`src/rtl/x_delay_line_ctrl.sv`:
```
// x_delay_line_ctrl: measurement sequencer for the x_delay_line TDC.
// Optional macro X_DLC_BUBBLE_FIX_EN: majority-of-3 bubble fix before popcount.
module x_delay_line_ctrl #(
  parameter  int WIDTH   = 32,
  parameter  int SETTLE  = 4,
  parameter  int AVG_MAX = 7,
  localparam int CW      = $clog2(WIDTH + 1),
  localparam int SW      = CW + AVG_MAX
) (
  input  logic             i_clk,
  input  logic             i_rst,
  input  logic             i_go,
  input  logic [2:0]       i_avg_log2,
  output logic             o_busy,
  output logic             o_dl_start,
  input  logic [WIDTH-1:0] i_dl_data,
  output logic             o_res_valid,
  input  logic             i_res_ready,
  output logic [SW-1:0]    o_res_sum,
  output logic [CW-1:0]    o_res_mean,
  output logic             o_res_sat
);

  localparam int RW  = (AVG_MAX > 0) ? AVG_MAX : 1;
  localparam int SCW = (SETTLE > 1) ? $clog2(SETTLE) : 1;
  localparam logic [2:0] NMAX = 3'((AVG_MAX > 7) ? 7 : AVG_MAX);

  typedef enum logic [2:0] {
    S_IDLE,
    S_FIRE,
    S_WAIT,
    S_SAMPLE,
    S_DONE
  } state_e;

  state_e           state_q, state_d;
  logic [2:0]       n_q, n_d;
  logic [SW-1:0]    acc_q, acc_d;
  logic             sat_q, sat_d;
  logic [RW-1:0]    rem_q, rem_d;
  logic [SCW-1:0]   wcnt_q, wcnt_d;
  logic             start_q, start_d;
  logic [2:0]       n_in;
  logic [WIDTH-1:0] word_fix;
  logic [CW-1:0]    tap_cnt;
  logic             word_ones;

  assign n_in = (i_avg_log2 > NMAX) ? NMAX : i_avg_log2;

  // Tap count of the sampled word, optionally bubble-corrected first
  always_comb begin
`ifdef X_DLC_BUBBLE_FIX_EN
    logic [WIDTH+1:0] ext;
    ext = {1'b0, i_dl_data, 1'b1};
    for (int i = 0; i < WIDTH; i++) begin
      word_fix[i] = (ext[i] & ext[i+1]) |
                    (ext[i] & ext[i+2]) |
                    (ext[i+1] & ext[i+2]);
    end
`else
    word_fix = i_dl_data;
`endif
    tap_cnt = '0;
    for (int i = 0; i < WIDTH; i++) begin
      tap_cnt = tap_cnt + CW'(word_fix[i]);
    end
    word_ones = &i_dl_data;
  end

  // State and datapath registers; reset aborts any campaign
  always_ff @(posedge i_clk or posedge i_rst) begin
    if (i_rst) begin
      state_q <= S_IDLE;
      n_q     <= '0;
      acc_q   <= '0;
      sat_q   <= 1'b0;
      rem_q   <= '0;
      wcnt_q  <= '0;
      start_q <= 1'b0;
    end else begin
      state_q <= state_d;
      n_q     <= n_d;
      acc_q   <= acc_d;
      sat_q   <= sat_d;
      rem_q   <= rem_d;
      wcnt_q  <= wcnt_d;
      start_q <= start_d;
    end
  end

  // Next-state sequencing of the launch/settle/sample loop
  always_comb begin
    state_d = state_q;
    case (state_q)
      S_IDLE:   if (i_go) state_d = S_FIRE;
      S_FIRE:   state_d = S_WAIT;
      S_WAIT:   if (wcnt_q == '0) state_d = S_SAMPLE;
      S_SAMPLE: state_d = (rem_q == '0) ? S_DONE : S_FIRE;
      S_DONE:   if (i_res_ready) state_d = S_IDLE;
      default:  state_d = S_IDLE;
    endcase
  end

  // Counters and accumulator updates per state
  always_comb begin
    n_d    = n_q;
    acc_d  = acc_q;
    sat_d  = sat_q;
    rem_d  = rem_q;
    wcnt_d = wcnt_q;
    case (state_q)
      S_IDLE: begin
        if (i_go) begin
          n_d   = n_in;
          acc_d = '0;
          sat_d = 1'b0;
          rem_d = RW'((1 << n_in) - 1);
        end
      end
      S_FIRE: wcnt_d = SCW'(SETTLE - 1);
      S_WAIT: begin
        if (wcnt_q != '0) wcnt_d = wcnt_q - SCW'(1);
      end
      S_SAMPLE: begin
        acc_d = acc_q + SW'(tap_cnt);
        sat_d = sat_q | word_ones;
        if (rem_q != '0) rem_d = rem_q - RW'(1);
      end
      default: ;
    endcase
  end

  // Outputs; launch pulse is registered off the next state
  always_comb begin
    start_d     = (state_d == S_FIRE);
    o_dl_start  = start_q;
    o_busy      = (state_q != S_IDLE);
    o_res_valid = (state_q == S_DONE);
    o_res_sum   = acc_q;
    o_res_mean  = CW'(acc_q >> n_q);
    o_res_sat   = sat_q;
  end

endmodule

```
`config.mk`:
```
export PLATFORM = asap7
export DESIGN_NAME = x_delay_line_ctrl
export DESIGN_NICKNAME = d
export VERILOG_FILES = /design/src/rtl/x_delay_line_ctrl.sv
export SDC_FILE = /design/constraint.sdc
export NUM_CORES = 1
export LEC_CHECK = 0
export BUFFER_PORTS_ARGS = -buffer_cell BUFx4_ASAP7_75t_R
export CORE_MARGIN = 2
export CORE_UTILIZATION = 63
export CORNER = WC
export CTS_BUF_LIST = BUFx4_ASAP7_75t_R
export DETAILED_ROUTE_END_ITERATION = 7
export PLACE_DENSITY = 0.89
export SLEW_MARGIN = 20
export SYNTH_ARGS = -nofsm -noshare
export SYNTH_HDL_FRONTEND = slang
export SYNTH_SLANG_ARGS = --single-unit
```
`constraint.sdc`:
```
# times in ps, capacitances in fF
create_clock -name i_clk -period 3470 [get_ports i_clk]
set_input_delay 347 -clock i_clk [delete_from_list [all_inputs] [get_ports i_clk]]
set_output_delay 347 -clock i_clk [all_outputs]
set_load 1 [all_outputs]
```
======== Yosys cells after proc, flatten, opt, wreduce, memory -nomap -nowiden ========
Index checks and enable logic that the tools add are counted.
word-level totals
  register bits after elaboration ......... 30
  latch bits .............................. 0
  bits in writable memories ............... 0
  memory bits (read-only) ................. 0
  input port bits ......................... 39
  memories ................................ 0
operators by class
  add/sub/neg operators ................... 35
  $mul .................................... 0
  div/mod/pow operators ................... 0
  $lt $le $gt $ge ......................... 0
  equality and inequality tests ........... 8
  shift operators ......................... 2
  muxes and demuxes ....................... 14
  bitwise logic cells ..................... 1
  reductions and logical operators ........ 13
operators with widths
  kind                 count
  $add 6x1->6          26
  $reduce_and 32->1    1
  $pmux 13 s2          1
  $pmux 3 s5           1
  $mux 7               2
  $pmux 7 s2           1
  $add 13x6->13        1
  $mux 13              1
  $shr 13x3->6         1
  $mux 3               4
  $logic_not 7->1      1
  $reduce_bool 7->1    1
  $shl 1x3->7 const A  1
  $sub 7x1->7 const B  1
  $sub 7x2->7 const B  1
  $add 5x1->6          1
  $eq 3x1->1 const B   2
  $eq 3x2->1 const B   2
  $ne 2x2->1 const B   3
  $reduce_and 2->1     3
  $reduce_bool 2->1    3
  $add 4x1->5          1
  $add 3x1->4          1
  $pmux 2 s2           1
  other kinds (12)     12

======== Depth between registers and ports, before layout ========
Gate-level depths: netlist of run 1.
  depth in word-level cells ............... 33
  mapped depth ............................ 23
  gate-level depth less buffers ........... 23

======== Worst setup path before layout of run 1 ========
No wires, ideal clock.
  path type ............................... input -> register
  start ................................... in i_dl_data[25]
  end ..................................... reg acc_q[8], in the netlist o_res_sum[8]
  data arrival time ....................... 1414.0 ps
  required time ........................... 3435.8 ps
  path slack .............................. 2021.7 ps
  stages .................................. 23
  cells stage by stage .................... INVx1 -> FAx1 -> INVx1 -> FAx1 -> INVx1 -> FAx1 -> INVx1 -> FAx1 -> INVx1 -> FAx1 -> INVx1 -> FAx1 -> FAx1 -> INVx1 -> FAx1 -> MAJx2 -> AO21x1 -> OR2x2 -> AND4x1 -> OA211x2 -> OR2x6 -> OA211x2 -> AO21x2
between the ends
  longest elaborated chain between the ends .. 9
RTL lines
  item                       RTL line  source
  start: declaration         16        input logic [WIDTH-1:0] i_dl_data,
  $add 6x1->6 (7 in series)  65        tap_cnt = tap_cnt + CW'(word_fix[i]);
  $add 13x6->13              125       acc_d = acc_q + SW'(tap_cnt);
  $pmux 13 s2                111       case (state_q)
  end signal: assignment     75        acc_q <= '0;
  end signal: assignment     83        acc_q <= acc_d;
  end: declaration           38        logic [SW-1:0] acc_q, acc_d;
Every way passes these cells.
A chain may end at the register's enable or synchronous reset.

======== Worst setup path after layout of run 1 ========
  start ................................... in i_dl_data[25]
  end ..................................... reg acc_q[10], in the netlist o_res_sum[10]
The elaborated chain is that of the path after synthesis.

==> run_results.csv, run 1 <==
group,metric,value,unit
run_status,outcome,"complete, no violations",
synthesis,synth.top_cell.area_share,25.2,%
clock_tree,clkLatencyLatePin,79,ps
setup_path,rrSetupSlack,2296,ps
global_route,grt_usage,7.99,%
hold_path,hp-class,"reg -> reg",
sta,period_share,43.0,%
sta,relSlewSlack,35.9,%
routing,wire_per_inst,1.90,um
synthesis,synth_seq_cells,30,
clock_tree,root_buffer,"BUFx4",
routing,drtPass1Iterations,4,
final_layout,drive_above_1_share,35.7,%
final_layout,areaGrowthSynthToFinish,19.4,%
die,die_height,12.5,um
routing,drt-total-wl,992,um
setup_path,path_class,"in -> reg",
synthesis,synth_flop_cell,"DFFASRHQNx1",
die,dieArea,155,um2
setup_path,timing.critical_path.to,"o_res_sum[10]",
final_layout,final_cells,522,
synthesis,synth.distinct_cells,38,
synthesis,synth.most_common_cell,"INVx1",
clock_tree,numCtsBuffers,5,
routing,vias_per_cell,6.86,
clock_tree,clk_pin_slew_worst_paths,31,ps
setup_path,r2r_end,"o_res_sum[10]",
synthesis,yosys-top-cells-count,"INVx1 (80), AO21x1 (33), DFFASRHQNx1 (30)",
synthesis,syn_inst,378,
synthesis,synth_top_cell_by_area,"DFFASRHQNx1",
routing,vias,3580,
die,core_area,67.8,um2
clock_tree,htree_levels,2,
global_route,grt_pass1_wl,1.63,mm
sta,fmax,0.670,GHz
sta,finalSetupTns,0,ps
routing,ant_nets,0,
setup_path,required,3517,ps
sta,finClkSkew,5.85,ps
setup_path,worstSetupStartpoint,"i_dl_data[25]",
place,hpwl,834,um
clock_tree,postCtsSetupRepairBufs,0,
setup_path,endpoint_kind,"register",
synthesis,synth-async-reset-ratio,100,%
place,dpl.cell_count,515,
place,io_buffers,61,
synthesis,syn_area,45.2,um2
hold_path,worstHoldStart,"rem_q[4]",
sta,drv_slew,0,
hold_path,whs_path_depth,1,
clock_tree,cts_tree,"done",
global_route,grt_pass1_vias,3447,
setup_path,reg2reg_depth,20,
place,place_congestion,0.575,
die,num_rows,30,
sta,rsz0062_at_grt,"no",
job,maxCapViolCount,0,
global_route,grt-ovfl-total,0,
clock_tree,clk_path_buf_depth,2,
setup_path,critPathMaxFanout,7,
clock_tree,cts.sinks,30,
final_layout,diodes,0,
die,start_util,66.6,%
clock_tree,cts_hold_buf,0,
synthesis,ys_seq_area_share,25.2,%
sta,tightest_slew,205,ps
synthesis,ys_warn_count,1,
sta,hold_violations,0,
global_route,grt_max_degree,31,
routing,post-route-drc-count,0,
final_layout,fin_util,79.6,%
synthesis,syn_area_per_cell,0.119,um2
clock_tree,cts_resized,0,
die,boundaryPins,62,
setup_path,cp-start-kind,"input pin",
setup_path,rr_startpoint,"o_res_sum[0]",
sta,min_period,1492,ps
sta,setup_viol,0,
die,die_x,12.5,um
routing,drtIter0Drc,173,
setup_path,crit_arrival,1539,ps
final_layout,layout.nets,527,
synthesis,synth_area_leaders,"DFFASRHQNx1 (25%), FAx1 (12%), INVx1 (7.7%), AO21x1 (6.4%), OA21x2 (5.0%)",
-- critical path, cell delays in order --
cell,delay (ps)
BUFx4,35
INVx1,22
FAx1,69
INVx1,30
FAx1,88
INVx1,30
FAx1,72
INVx1,31
FAx1,91
INVx1,31
FAx1,73
INVx1,29
FAx1,109
FAx1,61
INVx1,35
FAx1,59
MAJx2,69
AO21x1,36
OR2x2,28
AND4x1,48
OA211x2,45
OR2x6,35
OA211x2,38
AO21x2,25
-- worst min-delay path by stage --
stage                     endpoint
final                     rem_q[4]
after global routing      rem_q[4]
after CTS                 rem_q[4]
after detailed placement  rem_q[4]
after global placement    rem_q[4]
after floorplan           rem_q[4]
-- per-layer routing --
layer / global-route usage [%] / up-vias / wire, um
M4: 4.14 / 27 / 151
M5: 1.25 / 0 / 19
M6: 0 / 0 / 0
M7: 0 / - / 0
M3: 17.0 / 274 / 504
M1: - / 1333 / -
M2: 16.4 / 1946 / 317
-- cell families after synthesis --
logic type	after synthesis	synth area share, %
AOI/OAI and AO/OA	104	24.8
adders and majority gates	31	13.2
and+or+nand+nor	98	20.0
DFF	30	25.2
other	1	0.0968
buffers and inverters	98	11.0
xor gates and xnor gates	16	5.71
-- state kept, by name (all words and copies together) (netlist names) --
register    count
rem_q           7
state_q         3
n_q             3
wcnt_q          2
o_res_sat       1
o_dl_start      1
o_res_sum      13
-- stage by stage --
stage          setup WS, ps  instance area, um2  hold WS [ps]
2_1_floorplan          2022                46.4          95.3
3_3_place_gp           1916                53.2           102
3_5_place_dp           1895                53.3           102
4_1_cts                1975                53.9           103
5_1_grt                1922                53.9           108
6_report               1978                53.9           102
-- layout by cell type, fill, tap and decap left out, drive strengths merged --
master     synthesis  routed
AO221              2       2
AOI21              4       4
OA211             19      19
AOI22              1       1
OA21              22      22
OR5                1       1
NOR3               1       1
AOI221             1       1
OAI22              1       1
XOR2               4       4
AO32               3       3
MAJ                5       5
OR2               10      10
FA                26      26
NAND2             13      13
AND3              12      12
AO22               3       3
TIEHI              1      30
OR4                2       2
OAI21             11      11
AND4               8       8
AND2              17      17
BUF               18      71
AOI211             2       2
INV               80      82
DFFASRHQN         30      30
OR3               19      19
XNOR2             12      12
NOR2              11      11
AO21              35      35
AND5               4       4
-- final cells by class --
type	count	area (um2)
Tap cell	60	1.75
Tie cell	30	1.31
Clock inverter	2	0.131
Clock buffer	5	0.510
Inverter	80	3.51
Multi-Input combinational cell	249	28.8
Timing Repair Buffer	66	6.59
Sequential cell	30	11.4
Fill cell	360	13.9
Power of run 1 is not shown: default switching activity piles up to over one toggle a cycle in this logic, so the estimate is an artifact.
==> run 2, diff against run 1 <==
--- a/config.mk
+++ b/config.mk
@@ -7,11 +7,11 @@
 export LEC_CHECK = 0
 export BUFFER_PORTS_ARGS = -buffer_cell BUFx4_ASAP7_75t_R
 export CORE_MARGIN = 2
-export CORE_UTILIZATION = 63
+export CORE_UTILIZATION = 59
 export CORNER = WC
 export CTS_BUF_LIST = BUFx4_ASAP7_75t_R
 export DETAILED_ROUTE_END_ITERATION = 7
-export PLACE_DENSITY = 0.89
+export PLACE_DENSITY = 0.84
 export SLEW_MARGIN = 20
 export SYNTH_ARGS = -nofsm -noshare
 export SYNTH_HDL_FRONTEND = slang
==> constraint.sdc (replaced) <==
# times in ps, capacitances in fF
create_clock -name i_clk -period 1410 [get_ports i_clk]
set_input_delay 141 -clock i_clk [delete_from_list [all_inputs] [get_ports i_clk]]
set_output_delay 141 -clock i_clk [all_outputs]
set_load 1 [all_outputs]
==> run 2 against run 1 <==
  * Sequential cell count stayed put
  * Routed wire length is 3.5% lower
  * Global-route usage fell by 0.87 points
  * Non-clock buffer count stayed put
  * Core utilization down 5.3 points
  * Cell count grew 0.57%
  * Clock skew down 0.86 ps
  * First-iteration DRC count decreased by 40%
  * Setup slack worse by 1800 ps
  * Critical path depth is the same
  * Critical path type unchanged
==> run_results.csv, run 2 (synthesis gave the netlist of run 1 again) <==
group,metric,value,unit
run_status,outcome,"complete, no violations",
sta,hold_violations,0,
final_layout,diodes,0,
routing,vias,3533,
clock_tree,numCtsBuffers,5,
place,hpwl,806,um
routing,drtIter0Drc,104,
clock_tree,postCtsSetupRepairBufs,0,
global_route,grt_pass1_wl,1.56,mm
die,start_util,62.1,%
die,num_rows,31,
routing,vias_per_cell,6.73,
global_route,grt_max_degree,31,
setup_path,rrSetupSlack,232,ps
hold_path,whs_endpoint,"state_q[2]",
hold_path,worstHoldStart,"i_res_ready",
setup_path,cp_common_cell,"FAx1",
setup_path,required,1458,ps
die,core_area,72.8,um2
setup_path,cp-start-kind,"input pin",
sta,relSlewSlack,33.9,%
global_route,grt_pass1_vias,3285,
setup_path,slowest_delay,105,ps
hold_path,hp-class,"in -> reg",
global_route,grt_usage,7.12,%
clock_tree,root_buffer,"BUFx4",
setup_path,reg2reg_depth,20,
die,boundaryPins,62,
final_layout,final_common_cell,"INVx1",
sta,finClkSkew,4.99,ps
routing,drtPass1Iterations,3,
setup_path,crit_arrival,1329,ps
setup_path,critPathMaxFanout,7,
final_layout,mostFrequentLayoutCells,"INVx1 (79), BUFx4 (66), AO21x1 (33)",
setup_path,path_class,"in -> reg",
final_layout,drive_above_1_share,35.9,%
routing,post-route-drc-count,0,
job,maxCapViolCount,0,
clock_tree,clk_pin_slew_worst_paths,32,ps
global_route,grt-ovfl-total,0,
routing,dr_wl_m3,478,um
clock_tree,clkLatencyLatePin,78,ps
clock_tree,clk_path_buf_depth,2,
routing,drt-total-wl,957,um
routing,routed-wl-m4,125,um
final_layout,layout.nets,527,
routing,wire_per_inst,1.82,um
sta,period_share,90.8,%
setup_path,endpoint_kind,"register",
final_layout,final_cells,525,
die,die_height,12.7,um
clock_tree,htree_levels,2,
setup_path,critPathSlowestCell,"FAx1",
clock_tree,cts_resized,0,
sta,drv_slew,0,
place,io_buffers,61,
sta,tightest_slew,212,ps
sta,setup_viol,0,
final_layout,fill_cells,429,
sta,min_period,1281,ps
clock_tree,cts.sinks,30,
sta,fmax,0.781,GHz
clock_tree,cts_hold_buf,0,
setup_path,cp_cell_sequence,"BUFx4 -> INVx1 -> FAx1 -> INVx1 -> FAx1 -> INVx1 -> FAx1 -> INVx1 -> FAx1 -> INVx1 -> FAx1 -> INVx1 -> FAx1 -> FAx1 -> INVx1 -> FAx1 -> MAJx2 -> AO21x1 -> OR2x2 -> AND4x1 -> OA211x2 -> OR2x6 -> OA211x2 -> AO21x2",
routing,wl_m2,325,um
die,dieArea,163,um2
place,place_congestion,0.555,
clock_tree,cts_tree,"done",
setup_path,r2r_end,"o_res_sum[10]",
sta,rsz0062_at_grt,"no",
hold_path,whs_path_depth,3,
setup_path,rr_startpoint,"o_res_sum[0]",
final_layout,largest_reg_flops,13,
sta,finalSetupTns,0,ps
routing,ant_nets,0,
die,die_x,12.7,um
place,dpl.cell_count,517,
final_layout,areaGrowthSynthToFinish,19.7,%
run 2: cell types whose count changed in the layout (fill, tap and decap cells not counted), sizes merged:
cell	before	now
INV	82	83
run 2: how the worst max path moves through the flow:
stage / cells past startpoint / slack [ps] / from / to
after floorplan: 23 / 168 / i_dl_data[25] / o_res_sum[8]
after global placement: 24 / 73 / i_dl_data[25] / o_res_sum[8]
after detailed placement: 24 / 43 / i_dl_data[25] / o_res_sum[8]
after CTS: 24 / 125 / i_dl_data[25] / o_res_sum[8]
after global routing: 24 / 69 / i_dl_data[25] / o_res_sum[8]
final: 24 / 129 / i_dl_data[25] / o_res_sum[10]
run 2: layer usage:
layer	part of all wire [%]	up-vias	GRT usage, %
M1	-	1336	-
M2	34	1918	14.8
M3	50	247	14.9
M4	13	32	3.31
M5	2.8	0	1.66
M6	0	0	0
M7	0	-	0
run 2: stage by stage:
step	setup WS, ps	cell area (um2)	hold WS, ps	util, %
after CTS	125	54.1	99.5	74.3
final	129	54.1	100	74.3
after detailed placement	42.7	53.4	102	73.3
after global routing	69.5	54.1	98.6	74.3
after floorplan	168	46.4	95.3	-
after global placement	72.7	53.1	101	73.0
run 2: worst max-delay path, delay by kind of cell:
family                   cells  cell delay (ps)
buffers and inverters        8              247
adder cells (fa/ha/maj)      9              682
AND/OR/NAND/NOR              3              112
AO/OA/AOI/OAI                4              143
run 2: cell type report:
| class | count | area [um2] | area share [%] |
|---|---|---|---|
| Sequential cell | 30 | 11.4 | 21.0 |
| Clock buffer | 5 | 0.510 | 0.944 |
| Multi-Input combinational cell | 249 | 28.8 | 53.2 |
| Clock inverter | 3 | 0.204 | 0.377 |
| Inverter | 80 | 3.51 | 6.50 |
| Tap cell | 62 | 1.81 | 3.34 |
| Timing Repair Buffer | 66 | 6.59 | 12.2 |
| Tie cell | 30 | 1.31 | 2.43 |
Power of run 2 is left out for the same reason.
==> run 3, diff against run 2 <==
--- a/config.mk
+++ b/config.mk
@@ -6,7 +6,7 @@
 export NUM_CORES = 1
 export LEC_CHECK = 0
 export BUFFER_PORTS_ARGS = -buffer_cell BUFx4_ASAP7_75t_R
-export CORE_MARGIN = 2
+export CORE_MARGIN = 1
 export CORE_UTILIZATION = 59
 export CORNER = WC
 export CTS_BUF_LIST = BUFx4_ASAP7_75t_R
==> run 3 against run 2 <==
  * Sequential share of layout area barely moved
  * Register-to-register slack got worse by 6 ps
  * Worst hold slack improved by 2.2 ps
  * Die area fell by 29%
  * Critical path depth did not move
  * Via count fell by 0.42%
  * Sequential cell count did not move
  * Cell area barely moved
  * Non-clock buffer count fell by 1
  * Routed wire length fell by 7.9%
  * Global-route usage rose by 2.7 points
  * Clock skew rose by 0.42 ps
==> run_results.csv, run 3 (synthesis gave the netlist of run 1 again) <==
group,metric,value,unit
run_status,outcome,"complete, no violations",
sta,fmax,0.777,GHz
clock_tree,htree_levels,2,
clock_tree,cts.sinks,30,
clock_tree,cts_resized,0,
sta,relSlewSlack,35.5,%
routing,vias,3518,
sta,hold_violations,0,
final_layout,drive_above_1_share,35.7,%
setup_path,path_class,"in -> reg",
final_layout,areaGrowthSynthToFinish,19.7,%
routing,vias_per_cell,6.69,
sta,drv_slew,0,
final_layout,largest_reg_flops,13,
clock_tree,numCtsBuffers,5,
place,place_congestion,0.569,
setup_path,endpoint_kind,"register",
clock_tree,cts_hold_buf,0,
final_layout,final_common_cell,"INVx1",
sta,tightest_slew,206,ps
final_layout,diodes,0,
clock_tree,root_buffer,"BUFx4",
sta,min_period,1286,ps
final_layout,mostFrequentLayoutCells,"INVx1 (79), BUFx4 (66), AO21x1 (33)",
sta,period_share,91.2,%
final_layout,layout.nets,526,
routing,drtPass1Iterations,2,
clock_tree,postCtsSetupRepairBufs,0,
routing,drt-total-wl,881,um
setup_path,crit_arrival,1335,ps
global_route,grt_max_degree,31,
hold_path,hp-class,"in -> reg",
place,io_buffers,61,
die,dieArea,116,um2
global_route,grt_pass1_vias,3337,
job,maxCapViolCount,0,
sta,rsz0062_at_grt,"no",
place,hpwl,731,um
die,die_height,10.7,um
sta,finalSetupTns,0,ps
global_route,grt_pass1_wl,1.48,mm
die,core_area,75.1,um2
die,start_util,60.1,%
global_route,grt_usage,9.85,%
sta,setup_viol,0,
die,boundaryPins,62,
setup_path,rrSetupSlack,226,ps
clock_tree,clk_pin_slew_worst_paths,30,ps
clock_tree,clkLatencyLatePin,79,ps
clock_tree,clk_path_buf_depth,2,
routing,ant_nets,0,
routing,post-route-drc-count,0,
clock_tree,cts_tree,"done",
sta,finClkSkew,5.41,ps
setup_path,required,1459,ps
setup_path,critPathMaxFanout,7,
routing,drtIter0Drc,71,
final_layout,fin_util,72.0,%
setup_path,cp-start-kind,"input pin",
global_route,grt-ovfl-total,0,
routing,wire_per_inst,1.67,um
die,num_rows,32,
die,die_x,10.7,um
-- run 3: per-layer routing --
layer | track usage (%) | wire, um
M2 | 21.3 | 295
M3 | 21.0 | 454
M4 | 3.66 | 109
M5 | 1.90 | 22
M6 | 0 | 0
M7 | 0 | 0
-- run 3: final timing paths --
check                               from            to  cells past startpoint
setup / recovery           i_dl_data[25]  o_res_sum[8]                     24
hold / removal               i_res_ready    state_q[2]                      3
setup reg to reg            o_res_sum[0]  o_res_sum[8]                     20
hold reg to reg                 rem_q[4]      rem_q[4]                      1
max in group asynchronous          i_rst      rem_q[1]                      2
min in group asynchronous          i_rst     wcnt_q[1]                      2
-- run 3: layout make-up --
type / instances / area [um2]
well taps: 64 / 1.87
fillers: 410 / 21.1
multi-input cells: 249 / 28.8
repair buffers: 65 / 6.55
tie cells: 30 / 1.31
flip-flops and latches: 30 / 11.4
inverters: 80 / 3.51
clock inverters: 3 / 0.175
clock buffers: 5 / 0.510
-- run 3: critical path, cell delays in order --
cell     delay, ps
BUFx4           35
INVx1           22
FAx1            69
INVx1           32
FAx1            92
INVx1           30
FAx1            71
INVx1           30
FAx1            86
INVx1           30
FAx1            71
INVx1           28
FAx1           116
FAx1            62
INVx1           35
FAx1            56
MAJx2           69
AO21x1          35
OR2x2           27
AND4x1          49
OA211x2         46
OR2x6           35
OA211x2         38
AO21x2          26
-- run 3: through the flow --
step | std cells | setup slack, ps | hold slack, ps | cell area (um2)
4_1_cts | 526 | 113 | 102 | 54.1
5_1_grt | 526 | 50.7 | 102 | 54.1
6_report | 526 | 124 | 102 | 54.1
3_5_place_dp | 518 | 31.4 | 103 | 53.4
2_1_floorplan | 407 | 168 | 95.3 | 46.4
3_3_place_gp | 516 | 66.0 | 101 | 53.2
Power of run 3 is left out for the same reason.
